## config.mk

```make
export PLATFORM = ihp-sg13g2
export DESIGN_NAME = mem_access_stage
export DESIGN_NICKNAME = d
export VERILOG_FILES = /design/src/rtl/mem_pkg.sv /design/src/rtl/mem_lane_align.sv /design/src/rtl/mem_access_stage.sv
export SDC_FILE = /design/constraint.sdc
export NUM_CORES = 1
export LEC_CHECK = 0
export BUFFER_PORTS_ARGS = -buffer_cell sg13g2_buf_4
export CAP_MARGIN = 15
export CORE_MARGIN = 24
export CORE_UTILIZATION = 51
export DETAILED_ROUTE_END_ITERATION = 10
export PLACE_DENSITY = 0.83
export SLEW_MARGIN = 40
export SYNTH_ARGS = -nofsm -noshare
export SYNTH_HDL_FRONTEND = slang
export SYNTH_HIERARCHICAL = 1
export SYNTH_SLANG_ARGS = --single-unit
```

## constraint.sdc

```tcl
create_clock -name clk -period 1.3 [get_ports clk]
set_input_delay 0.13 -clock clk [delete_from_list [all_inputs] [get_ports clk]]
set_output_delay 0.13 -clock clk [all_outputs]
set_load 0.01 [all_outputs]
```

## src/rtl/mem_pkg.sv

```systemverilog
// Shared definitions for the MEM stage: access-size encodings, the access FSM
// states and the alignment rule.
package mem_pkg;

    localparam logic [1:0] SZ_BYTE = 2'b00;
    localparam logic [1:0] SZ_HALF = 2'b01;
    localparam logic [1:0] SZ_WORD = 2'b10;

    typedef enum logic [1:0] {
        IDLE   = 2'd0,
        ACCESS = 2'd1,
        DONE   = 2'd2
    } state_t;

    // The unused size code 2'b11 is treated like a word access.
    function automatic logic is_misaligned(input logic [1:0] size, input logic [1:0] addr_lo);
        logic mis;
        case (size)
            SZ_BYTE: mis = 1'b0;
            SZ_HALF: mis = addr_lo[0];
            default: mis = (addr_lo != 2'b00);
        endcase
        return mis;
    endfunction

endpackage

```

## src/rtl/mem_lane_align.sv

```systemverilog
// Byte-lane steering: store data replication and byte enables on the way out,
// lane select plus sign/zero extension on the way back.
module mem_lane_align
    import mem_pkg::*;
(
    input  logic [1:0]  i_size,
    input  logic [1:0]  i_addr_lo,
    input  logic        i_unsigned,
    input  logic [31:0] i_wdata,
    input  logic [31:0] i_rdata,
    output logic [31:0] o_wdata,
    output logic [3:0]  o_be,
    output logic [31:0] o_rdata
);

    logic [7:0]  w_byte;
    logic [15:0] w_half;

    always_comb begin
        o_wdata = i_wdata;
        o_be    = 4'b1111;
        case (i_size)
            SZ_BYTE: begin
                o_wdata = {4{i_wdata[7:0]}};
                o_be    = 4'b0001 << i_addr_lo;
            end
            SZ_HALF: begin
                o_wdata = {2{i_wdata[15:0]}};
                o_be    = i_addr_lo[1] ? 4'b1100 : 4'b0011;
            end
            default: ;
        endcase
    end

    always_comb begin
        w_byte = i_rdata[7:0];
        case (i_addr_lo)
            2'd0: w_byte = i_rdata[7:0];
            2'd1: w_byte = i_rdata[15:8];
            2'd2: w_byte = i_rdata[23:16];
            2'd3: w_byte = i_rdata[31:24];
            default: ;
        endcase
    end

    assign w_half = i_addr_lo[1] ? i_rdata[31:16] : i_rdata[15:0];

    always_comb begin
        o_rdata = i_rdata;
        case (i_size)
            SZ_BYTE: o_rdata = i_unsigned ? {24'b0, w_byte} : {{24{w_byte[7]}}, w_byte};
            SZ_HALF: o_rdata = i_unsigned ? {16'b0, w_half} : {{16{w_half[15]}}, w_half};
            default: ;
        endcase
    end

endmodule

```

## src/rtl/mem_access_stage.sv

```systemverilog
// EX/MEM pipeline register with a variable-latency data-memory handshake.
//   state  | meaning
//   IDLE   | register holds a non-memory, empty or misaligned op
//   ACCESS | request held on the bus, upstream frozen, waiting for ack
//   DONE   | load/store (or bus error) result presented to WB
module mem_access_stage
    import mem_pkg::*;
#(
    parameter int ADDR_W  = 32,
    parameter int TIMEOUT = 16
) (
    input  logic              clk,
    input  logic              rst,
    input  logic              EX_Valid,
    input  logic              EX_MemRead,
    input  logic              EX_MemWrite,
    input  logic [1:0]        EX_MemSize,
    input  logic              EX_LoadUnsigned,
    input  logic [31:0]       EX_ALUResult,
    input  logic [31:0]       EX_WriteData,
    input  logic              EX_RegWrite,
    input  logic [4:0]        EX_WriteReg,
    input  logic              EX_MemtoReg,
    output logic              MEM_Stall,
    output logic              DMem_Req,
    output logic              DMem_We,
    output logic [ADDR_W-1:0] DMem_Addr,
    output logic [31:0]       DMem_WData,
    output logic [3:0]        DMem_BE,
    input  logic              DMem_Ack,
    input  logic [31:0]       DMem_RData,
    output logic              MEM_Valid,
    output logic [31:0]       MEM_ALUResult,
    output logic [31:0]       MEM_ReadData,
    output logic              MEM_RegWrite,
    output logic [4:0]        MEM_WriteReg,
    output logic              MEM_MemtoReg,
    output logic              MEM_AddrExc,
    output logic              MEM_BusErr
);

    localparam int TMR_W = (TIMEOUT > 1) ? $clog2(TIMEOUT) : 1;
    localparam logic [TMR_W-1:0] TMR_LOAD = TMR_W'((TIMEOUT > 0) ? TIMEOUT - 1 : 0);

    state_t            r_state;
    logic              r_valid;
    logic              r_read;
    logic              r_write;
    logic [1:0]        r_size;
    logic              r_unsigned;
    logic [31:0]       r_alu;
    logic [31:0]       r_wdata;
    logic              r_regwrite;
    logic [4:0]        r_wreg;
    logic              r_memtoreg;
    logic              r_addr_exc;
    logic              r_bus_err;
    logic [31:0]       r_rdata;
    logic [TMR_W-1:0]  r_tmr;

    logic              w_access;
    logic              w_memop;
    logic              w_misalign;
    logic [31:0]       w_st_wdata;
    logic [3:0]        w_st_be;
    logic [31:0]       w_ld_data;

    assign w_access   = (r_state == ACCESS);
    assign w_memop    = EX_Valid & (EX_MemRead | EX_MemWrite);
    assign w_misalign = w_memop & is_misaligned(EX_MemSize, EX_ALUResult[1:0]);

    mem_lane_align u_align (
        .i_size     (r_size),
        .i_addr_lo  (r_alu[1:0]),
        .i_unsigned (r_unsigned),
        .i_wdata    (r_wdata),
        .i_rdata    (DMem_RData),
        .o_wdata    (w_st_wdata),
        .o_be       (w_st_be),
        .o_rdata    (w_ld_data)
    );

    always_ff @(posedge clk) begin
        if (rst) begin
            r_state    <= IDLE;
            r_valid    <= 1'b0;
            r_read     <= 1'b0;
            r_write    <= 1'b0;
            r_size     <= SZ_BYTE;
            r_unsigned <= 1'b0;
            r_alu      <= '0;
            r_wdata    <= '0;
            r_regwrite <= 1'b0;
            r_wreg     <= '0;
            r_memtoreg <= 1'b0;
            r_addr_exc <= 1'b0;
            r_bus_err  <= 1'b0;
            r_rdata    <= '0;
            r_tmr      <= '0;
        end else if (r_state == ACCESS) begin
            // Ack wins over a timeout expiring in the same cycle.
            if (DMem_Ack) begin
                r_rdata <= r_read ? w_ld_data : 32'b0;
                r_state <= DONE;
            end else if ((TIMEOUT != 0) && (r_tmr == '0)) begin
                r_bus_err <= 1'b1;
                r_state   <= DONE;
            end else begin
                r_tmr <= r_tmr - 1'b1;
            end
        end else begin
            r_valid    <= EX_Valid;
            r_read     <= EX_MemRead;
            r_write    <= EX_MemWrite;
            r_size     <= EX_MemSize;
            r_unsigned <= EX_LoadUnsigned;
            r_alu      <= EX_ALUResult;
            r_wdata    <= EX_WriteData;
            r_regwrite <= EX_RegWrite;
            r_wreg     <= EX_WriteReg;
            r_memtoreg <= EX_MemtoReg;
            r_addr_exc <= w_misalign;
            r_bus_err  <= 1'b0;
            r_rdata    <= '0;
            r_tmr      <= TMR_LOAD;
            r_state    <= (w_memop && !w_misalign) ? ACCESS : IDLE;
        end
    end

    assign MEM_Stall     = w_access;
    assign DMem_Req      = w_access;
    assign DMem_We       = w_access & r_write;
    assign DMem_Addr     = {r_alu[ADDR_W-1:2], 2'b00};
    assign DMem_WData    = w_st_wdata;
    assign DMem_BE       = r_write ? w_st_be : 4'b1111;

    assign MEM_Valid     = (r_state == DONE) | ((r_state == IDLE) & r_valid);
    assign MEM_ALUResult = r_alu;
    assign MEM_ReadData  = r_rdata;
    assign MEM_RegWrite  = r_regwrite & MEM_Valid & ~r_addr_exc & ~r_bus_err;
    assign MEM_WriteReg  = r_wreg;
    assign MEM_MemtoReg  = r_memtoreg;
    assign MEM_AddrExc   = r_addr_exc;
    assign MEM_BusErr    = r_bus_err;

endmodule

```

==> results of run 1 <==
==> how the worst min path moves through the flow <==
stage	startpoint	to	slack [ns]	cells after the start
floorplan	EX_Valid	MEM_AddrExc	0.24	2
global placement	r_wdata[19]	r_wdata[19]	0.28	2
detailed placement	r_wdata[25]	r_wdata[25]	0.29	2
CTS	rst	r_regwrite	0.03	3
global route	rst	MEM_ALUResult[17]	0.03	3
finish	rst	MEM_ALUResult[20]	0.05	3
==> worst register-to-register path, delay by kind of cell, from the launching register on <==
family	cells	stage delay, ns
AO/OA/AOI/OAI	3	0.35
flip-flops	1	0.23
multiplexers	1	0.20
AND/OR/NAND/NOR	2	0.18
buffers and inverters	1	0.17
==> cell families (layout without fill, tap and decap cells) <==
| group | Yosys count | in the layout | share of synthesized area |
|---|---|---|---|
| and+or+nand+nor | 282 | 282 | 0.199 |
| AOI/OAI and AO/OA | 186 | 186 | 0.165 |
| other | 2 | 119 | 0.00131 |
| muxes | 19 | 19 | 0.0312 |
| DFF | 117 | 117 | 0.519 |
| buffers and inverters | 117 | 512 | 0.0840 |
==> stage by stage <==
stage                util  TNS, ns  area [um2]
detailed placement  0.730        0       15400
global placement    0.730        0       15400
global route        0.879  -0.0875       18500
finish              0.879        0       18500
floorplan               -        0       11900
CTS                 0.868  -0.0161       18300
==> per-layer routing <==
metal	share of wire	GRT usage	routed length [um]
Metal2	0.53	0.328	19500
Metal3	0.40	0.180	14900
Metal4	0.070	0.00873	2600
Metal5	0.00013	0	5
==> cell type report <==
| class | count | area share |
|---|---|---|
| clock buffers | 49 | 0.0811 |
| multi-input cells | 487 | 0.237 |
| clock inverters | 11 | 0.00323 |
| flip-flops and latches | 117 | 0.310 |
| inverters | 25 | 0.00773 |
| tie cells | 119 | 0.0466 |
| repair buffers | 427 | 0.315 |
==> Yosys cell counts (all sizes together) <==
| master | number |
|---|---|
| nor4 | 4 |
| nor2b | 17 |
| nand2b | 8 |
| tiehi | 1 |
| nand3 | 7 |
| buf | 92 |
| nor2 | 46 |
| dfrbpq | 117 |
| nand2 | 183 |
| or2 | 5 |
| o21ai | 31 |
| a21oi | 94 |
| or3 | 3 |
| and4 | 2 |
| nand4 | 2 |
| and2 | 2 |
| inv | 25 |
| mux2 | 19 |
| a22oi | 47 |
| a21o | 14 |
| nor3 | 3 |
| tielo | 1 |
==> registers in the layout (all words and copies together), names as in the netlist, 2 cells and up <==
signal / count
r_size: 2
MEM_ALUResult: 32
r_state: 2
r_wdata: 32
r_tmr: 4
MEM_WriteReg: 5
MEM_ReadData: 32
==> power by group <==
part	internal, mW	total [mW]	switching, mW
registers	5.06	5.17	0.106
logic	0.771	1.43	0.655
clock network	3.67	5.19	1.53
total	9.50	11.8	2.29
==> repair_timing <==
action | 4_1_cts | 5_1_grt
hold buffers | 78 | 0
gates resized for setup | 23 | 29
pin swaps | 0 | 4
setup endpoints to repair | 29 | 40
hold endpoints to repair | 79 | 0
setup buffers | 3 | 10
==> impl_metrics.env, run 1 <==
export IMPL_status="finished, violations left"
export IMPL_failed_checks="max-fanout violations"
export IMPL_via_count=7054
export IMPL_start_util=0.523
export IMPL_slew_headroom=0.908
export IMPL_drt_iter0_markers=609
export IMPL_drc=0
export IMPL_fanout_violations=1
export IMPL_synth_top_area_frac=0.519
export IMPL_drv_slew=0
export IMPL_cp_slowest_stage_delay_ns=0.22
export IMPL_reg2reg_slack_ns=0.07
export IMPL_grt_max_degree=17
export IMPL_endpoint_kind="output pin"
export IMPL_cp_data_required_time_ns=1.17
export IMPL_synth_area_mm2=0.0110
export IMPL_drive_above_1_share=0.283
export IMPL_dp_slack_ns=0.0732
export IMPL_layout_common_cells="262 x buf_4, 182 x nand2_1, 117 x tiehi"
export IMPL_grt_antenna_before_repair=0
export IMPL_vias_per_cell=5.71
export IMPL_setup_ws_ns=0.0140
export IMPL_final_common_cell="buf_4"
export IMPL_synth_cell_type_count=31
export IMPL_clk_path_buf_depth=3
export IMPL_cp_cell_sequence="nand2b_1 > and2_2 > or2_1 > nand2b_1 > buf_4"
export IMPL_fin_crit_ns=1.29
export IMPL_die_area_mm2=0.0381
export IMPL_dr_pass1_iters=5
export IMPL_syn_avg_cell_area_um2=15.3
export IMPL_regArea_mm2=0.00574
export IMPL_path_depth=5
export IMPL_tritoncts="built"
export IMPL_coreArea_mm2=0.0211
export IMPL_rows=38
export IMPL_synth_seq_cells=117
export IMPL_hold_path_class="in2reg"
export IMPL_endpoint="DMem_BE[2]"
export IMPL_max_vdd_ir_drop_uv=18400
export IMPL_nNetsFinal=1338
export IMPL_worstMarginPinSlew_ns=0.231
export IMPL_critical_path_top_delay_family="simple AND/OR/NAND/NOR gates"
export IMPL_critPathLaunch="r_size[0]"
export IMPL_crit_top_cell="nand2b_1"
export IMPL_overflow=0
export IMPL_num_fill_cells=644
export IMPL_timing_rr_start="MEM_ALUResult[1]"
export IMPL_pin_count=257
export IMPL_crit_arrival_ns=1.16
export IMPL_worst_clock_skew_ns=0.00546
export IMPL_ys_seq_area_frac=0.519
export IMPL_track_usage=0.125
export IMPL_max_freq_ghz=0.778
export IMPL_place_hpwl_um=25500
export IMPL_wl_um=37000
export IMPL_final_cells=1235
export IMPL_dp_cells=1084
export IMPL_powerDensity_mw_per_mm2=636
export IMPL_timing_hold_ws_ns=0.0524
export IMPL_r2r_end="MEM_ReadData[29]"
export IMPL_gp_congestion=0.611
export IMPL_cp_start_kind="flip-flop"
export IMPL_syn_inst=723
export IMPL_cts_max_level=5
export IMPL_criticalPathCategory="reg2out"
export IMPL_grt_pass1_vias=7044
export IMPL_antenna_cells=0
export IMPL_rsz0062_at_grt="yes"
export IMPL_rr_worst_depth=7
export IMPL_finalPower_mw=11.8
export IMPL_yosys_warnings=4
export IMPL_n_tap_cell=0
export IMPL_io_buffers=254
export IMPL_insertion_delay_ns=0.36
export IMPL_area_growth_pct=67.9
export IMPL_cp_slowest_cell="dfrbpq_2"
export IMPL_grt_pass1_wl_um=54000
export IMPL_p_leak_nw=375
export IMPL_hold_viol_final=0
export IMPL_die_h_um=195
export IMPL_worst_path_buf_inv=1
export IMPL_clockRootBuffer="buf_8"
export IMPL_synth_area_leaders="dfrbpq_1 52%, nand2_1 12%, a21oi_1 7.6%, a22oi_1 4.6%, buf_1 4.3%"
export IMPL_multi_input_area_mm2=0.00439
export IMPL_clk_pin_slew_ns=0.03
export IMPL_wl_per_cell_um=30.0
export IMPL_ant_nets=0
export IMPL_setup_violations=0
export IMPL_numCtsBuffers=49
export IMPL_cap_violations=0
export IMPL_worst_path_max_fanout=7
export IMPL_die_x_um=195
export IMPL_yosys_area_top_type="dfrbpq_1"
export IMPL_clock_sinks=117
export IMPL_finalCritPeriodShare=0.989
Note: power is estimated with default switching activity, not from simulation.
==> run 2: changes to the inputs <==
--- a/config.mk
+++ b/config.mk
@@ -5,14 +5,12 @@
 export SDC_FILE = /design/constraint.sdc
 export NUM_CORES = 1
 export LEC_CHECK = 0
-export BUFFER_PORTS_ARGS = -buffer_cell sg13g2_buf_4
 export CAP_MARGIN = 15
 export CORE_MARGIN = 24
-export CORE_UTILIZATION = 51
+export CORE_UTILIZATION = 25
 export DETAILED_ROUTE_END_ITERATION = 10
-export PLACE_DENSITY = 0.83
+export DONT_BUFFER_PORTS = 1
 export SLEW_MARGIN = 40
 export SYNTH_ARGS = -nofsm -noshare
 export SYNTH_HDL_FRONTEND = slang
-export SYNTH_HIERARCHICAL = 1
 export SYNTH_SLANG_ARGS = --single-unit
==> impl_metrics.env, run 2 <==
export IMPL_status="finished, violations left"
export IMPL_failed_checks="max-fanout violations"
export IMPL_coreArea_mm2=0.0439
export IMPL_clk_pin_slew_ns=0.03
export IMPL_nNetsFinal=1095
export IMPL_layout_common_cells="190 x nand2_1, 121 x dlygate4sd3_1, 117 x tiehi"
export IMPL_setup_violations=0
export IMPL_holdPathStages=3
export IMPL_setup_ws_ns=0.0382
export IMPL_dr_pass1_iters=4
export IMPL_route_metal3_wl_um=15000
export IMPL_drt_iter0_markers=334
export IMPL_switching_power_mw=2.15
export IMPL_switching_share=0.189
export IMPL_synth_area_mux_share=0.0442
export IMPL_final_cells=992
export IMPL_syn_avg_cell_area_um2=15.8
export IMPL_dp_cells=797
export IMPL_cp_data_required_time_ns=1.54
export IMPL_io_buffers=0
export IMPL_finish_utilization=0.356
export IMPL_dp_slack_ns=0.0857
export IMPL_worstMarginPinSlew_ns=0.802
export IMPL_max_vdd_ir_drop_uv=9580
export IMPL_insertion_delay_ns=0.37
export IMPL_final_common_cell="nand2_1"
export IMPL_start_util=0.254
export IMPL_synth_cell_type_count=34
export IMPL_die_area_mm2=0.0672
export IMPL_die_x_um=259
export IMPL_max_freq_ghz=0.793
export IMPL_worst_path_max_fanout=4
export IMPL_rsz0062_at_grt="yes"
export IMPL_p_int_mw=9.23
export IMPL_endpoint_kind="flip-flop"
export IMPL_hold_viol_final=0
export IMPL_gp_congestion=0.539
export IMPL_grt_antenna_before_repair=0
export IMPL_wl_um=34100
export IMPL_yosysMostFrequentCell="nand2_1"
export IMPL_power_frac_seq=0.458
export IMPL_synth_area_leaders="dfrbpq_1 51%, nand2_1 12%, a21oi_1 9.2%, buf_1 4.4%, mux2_1 3.7%"
export IMPL_track_usage=0.0642
export IMPL_pwr_share_clk=0.456
export IMPL_via_count=5826
export IMPL_wl_metal2_um=17600
export IMPL_yosys_area_share_simple=0.203
export IMPL_clock_sinks=117
export IMPL_antenna_cells=0
export IMPL_drv_slew=0
export IMPL_timing_hold_ws_ns=0.0186
export IMPL_r2r_end="MEM_ReadData[6]"
export IMPL_dpl_cell_area_mm2=0.0118
export IMPL_drc=0
export IMPL_combPwrFrac=0.086
export IMPL_rows=55
export IMPL_clockRootBuffer="buf_8"
export IMPL_min_to="MEM_ReadData[11]"
export IMPL_grt_pass1_vias=5826
export IMPL_powerDensity_mw_per_mm2=728
export IMPL_p_leak_nw=1890
export IMPL_rr_worst_depth=6
export IMPL_yosys_area_top_type="dfrbpq_1"
export IMPL_slew_headroom=0.680
export IMPL_tns_ns=0
export IMPL_clk_path_buf_depth=3
export IMPL_pin_count=257
export IMPL_yosys_warnings=1
export IMPL_overflow=0
export IMPL_hold_path_class="in2reg"
export IMPL_synth_top_cells_by_count="191 x nand2_1, 117 x dfrbpq_1, 113 x a21oi_1, 67 x buf_1, 43 x o21ai_1"
export IMPL_die_h_um=259
export IMPL_place_hpwl_um=24600
export IMPL_finalCritPeriodShare=0.971
export IMPL_synth_seq_cells=117
export IMPL_ys_seq_area_frac=0.513
export IMPL_cts_max_level=5
export IMPL_crit_arrival_ns=1.50
export IMPL_synthXorXnorAreaFrac=0.00130
export IMPL_finalPower_mw=11.4
export IMPL_drive_above_1_share=0.113
export IMPL_worst_clock_skew_ns=0.00775
export IMPL_fanout_violations=4
export IMPL_yosys_most_used_dff="dfrbpq_1"
export IMPL_tritoncts="built"
export IMPL_cap_violations=0
export IMPL_synth_comb_area_leader="simple AND/OR/NAND/NOR gates"
export IMPL_syn_inst=708
export IMPL_fin_crit_ns=1.26
export IMPL_dr_wl_metal4_um=1480
export IMPL_fin_area_mm2=0.0156
export IMPL_timing_rr_start="r_state[1]"
export IMPL_vias_per_cell=5.87
export IMPL_synth_area_mm2=0.0112
export IMPL_area_growth_pct=40.1
export IMPL_grt_max_degree=85
export IMPL_n_tap_cell=0
export IMPL_synth_top_area_frac=0.513
export IMPL_synth_compound_area_frac=0.156
export IMPL_numCtsBuffers=49
export IMPL_criticalPathCategory="reg2reg"
export IMPL_grt_pass1_wl_um=47500
export IMPL_reg2reg_slack_ns=0.04
export IMPL_hold_start="DMem_RData[11]"
export IMPL_wl_per_cell_um=34.4
export IMPL_cp_start_kind="flip-flop"
export IMPL_ant_nets=0
-- run 2: area by class of cell --
class	count	area, um2
fillers	2761	28300
clock inverters	11	59.9
clock buffers	49	1500
flip-flops and latches	117	5740
repair buffers	204	2850
tie cells	119	864
inverters	8	50.8
multi-input cells	484	4570
-- run 2: worst max-delay path, cell delays in order, from the launching register on --
cell	delay [ns]
dfrbpq_1	0.17
nand2b_2	0.12
buf_1	0.14
nor3_2	0.16
dlygate4sd3_1	0.44
nand2_1	0.06
o21ai_1	0.04
-- run 2: worst max path at each step --
stage / startpoint / end / cells after the start
finish: r_state[1] / MEM_ReadData[6] / 6
global route: r_size[0] / DMem_WData[27] / 6
CTS: r_size[0] / DMem_WData[27] / 6
detailed placement: r_size[0] / MEM_ReadData[14] / 6
global placement: r_size[0] / MEM_ReadData[14] / 6
floorplan: MEM_ALUResult[0] / MEM_ReadData[10] / 6
-- run 2: routing by layer --
metal	vias up	part of all wire	track usage
Metal1	2875	-	-
Metal2	2760	0.52	0.158
Metal3	189	0.44	0.102
Metal4	2	0.043	0.00265
Metal5	-	0.00026	0
-- run 2: what timing repair did --
action,CTS,global route
hold buffers,111,12
hold endpoints to repair,116,50
gates cloned,0,0
pin swaps,2,3
gates resized for setup,20,22
endpoints found under the setup margin,25,28
setup buffers,2,7
-- run 2: power by group through the flow --
stage          Combinational [mW]  Sequential (mW)  Clock [mW]
3_3_place_gp                0.625             5.25           0
2_1_floorplan               0.563             5.18           0
5_1_grt                      1.07             5.24        5.50
6_report                    0.974             5.22        5.19
4_1_cts                     0.889             5.22        5.27
3_5_place_dp                0.633             5.25           0
-- run 2: logic make-up (layout without fill, tap and decap cells) --
family,after synthesis,in the layout
other cells,2,119
compound gates,179,179
flops,117,117
mux,25,25
buf+inv,105,272
xor+xnor,1,1
simple gates,279,279
==> run 3: changes to the inputs <==
--- a/config.mk
+++ b/config.mk
@@ -6,10 +6,13 @@
 export NUM_CORES = 1
 export LEC_CHECK = 0
 export CAP_MARGIN = 15
+export CELL_PAD_IN_SITES_DETAIL_PLACEMENT = 0
+export CELL_PAD_IN_SITES_GLOBAL_PLACEMENT = 1
 export CORE_MARGIN = 24
 export CORE_UTILIZATION = 25
 export DETAILED_ROUTE_END_ITERATION = 10
 export DONT_BUFFER_PORTS = 1
+export PLACE_DENSITY_LB_ADDON = 0.1
 export SLEW_MARGIN = 40
 export SYNTH_ARGS = -nofsm -noshare
 export SYNTH_HDL_FRONTEND = slang
==> impl_metrics.env, run 3 (synthesis gave the netlist of run 2 again) <==
export IMPL_num_fill_cells=2846
export IMPL_worst_clock_skew_ns=0.00455
export IMPL_regArea_mm2=0.00574
export IMPL_multi_input_area_mm2=0.00453
export IMPL_cp_slowest_stage_delay_ns=0.23
export IMPL_clk_pin_slew_ns=0.02
export IMPL_clockRootBuffer="buf_8"
export IMPL_drc=0
export IMPL_clock_sinks=117
export IMPL_worst_path_max_fanout=7
export IMPL_wl_per_cell_um=34.4
export IMPL_final_common_cell="nand2_1"
export IMPL_vias_per_cell=5.62
export IMPL_wl_um=34000
export IMPL_criticalPathCategory="reg2out"
export IMPL_grt_pass1_wl_um=48200
export IMPL_drv_slew=0
export IMPL_insertion_delay_ns=0.37
export IMPL_via_count=5554
export IMPL_setup_violations=0
export IMPL_n_tap_cell=0
export IMPL_slew_headroom=0.840
export IMPL_critical_path_top_delay_family="buffers and inverters"
export IMPL_cp_start_kind="flip-flop"
export IMPL_overflow=0
export IMPL_dpl_cell_area_mm2=0.0117
export IMPL_timing_hold_ws_ns=-0.163
export IMPL_hold_viol_final=82
export IMPL_max_vdd_ir_drop_uv=26600
export IMPL_crit_arrival_ns=1.08
export IMPL_grt_max_degree=85
export IMPL_powerDensity_mw_per_mm2=727
export IMPL_tns_ns=0
export IMPL_start_util=0.254
export IMPL_drt_iter0_markers=210
export IMPL_cp_data_required_time_ns=1.17
export IMPL_io_buffers=0
export IMPL_failed_checks="negative hold slack, max-fanout violations"
export IMPL_dr_pass1_iters=4
export IMPL_grt_antenna_before_repair=1
export IMPL_worst_path_buf_inv=2
export IMPL_die_x_um=259
export IMPL_track_usage=0.0651
export IMPL_grt_pass1_vias=5810
export IMPL_cts_max_level=5
export IMPL_max_freq_ghz=0.826
export IMPL_place_hpwl_um=25400
export IMPL_layout_common_cells="190 x nand2_1, 123 x dlygate4sd3_1, 117 x tiehi"
export IMPL_cp_slowest_cell="dfrbpq_2"
export IMPL_die_h_um=259
export IMPL_ant_nets=0
export IMPL_numCtsBuffers=49
export IMPL_fanout_violations=2
export IMPL_cp_cell_sequence="buf_4 > buf_2 > mux2_1"
export IMPL_tritoncts="built"
export IMPL_endpoint_kind="output pin"
export IMPL_finish_utilization=0.355
export IMPL_pin_count=257
export IMPL_drive_above_1_share=0.113
export IMPL_gp_congestion=0.543
export IMPL_cap_violations=0
export IMPL_coreArea_mm2=0.0439
export IMPL_worstMarginPinSlew_ns=0.400
export IMPL_rows=55
export IMPL_area_growth_pct=39.5
export IMPL_hold_path_class="in2reg"
export IMPL_fin_crit_ns=1.21
export IMPL_p_leak_nw=1870
export IMPL_finalCritPeriodShare=0.932
export IMPL_fin_area_mm2=0.0156
export IMPL_clk_path_buf_depth=3
export IMPL_status="finished, violations left"
export IMPL_die_area_mm2=0.0672
export IMPL_nNetsFinal=1089
[run 3: final timing paths]
path	end	slack, ns	cells after the start	startpoint
worst max register to register	MEM_ReadData[25]	0.11	5	r_size[1]
worst min-delay path	r_tmr[2]	-0.16	1	rst
worst max-delay path	DMem_WData[16]	0.09	3	r_size[1]
worst min register to register	r_wdata[27]	0.29	2	r_wdata[27]
[run 3: cell type report]
cell class	instances	share of cell area
tie	119	0.0554
antenna	3	0.00105
inverter	8	0.00349
timing repair buffer	198	0.180
sequential	117	0.369
clock inverter	11	0.00384
clock buffer	49	0.0966
multi-input combinational	484	0.291
[run 3: worst reg2reg max path: stages (launching register included)]
cell	delay (ns)
dfrbpq_2	0.23
buf_2	0.14
buf_4	0.13
a21oi_1	0.08
dlygate4sd3_1	0.42
a21oi_2	0.07
[run 3: report_power, final]
part | switching [mW] | internal (mW)
sequential | 0.145 | 5.07
clock | 1.51 | 3.67
combinational | 0.464 | 0.475
[run 3: metrics by stage]
step | hold slack [ns] | total power [mW] | instances | worst slack (ns)
global route | -0.120 | 11.8 | 989 | -0.000187
detailed placement | 0.223 | 5.89 | 794 | 0.0837
CTS | -0.179 | 11.4 | 960 | 0.00754
global placement | 0.223 | 5.88 | 794 | 0.137
floorplan | 0.240 | 5.74 | 825 | 0.310
finish | -0.163 | 11.3 | 989 | 0.0887
[run 3: metal layers]
metal,vias up,track usage,wire (um)
Metal5,-,0,0
Metal4,0,0.00247,671
Metal3,85,0.113,16400
Metal2,2599,0.148,17000
Metal1,2870,-,-
[run 3: timing repair]
| item | in CTS | in global routing |
|---|---|---|
| setup buffers | 3 | 2 |
| hold buffers | 103 | 22 |
| cloned | 0 | 0 |
| endpoints found under the hold margin | 114 | 59 |
| setup endpoints to repair | 28 | 48 |
| pin swaps | 3 | 3 |
| gates resized for setup | 21 | 19 |
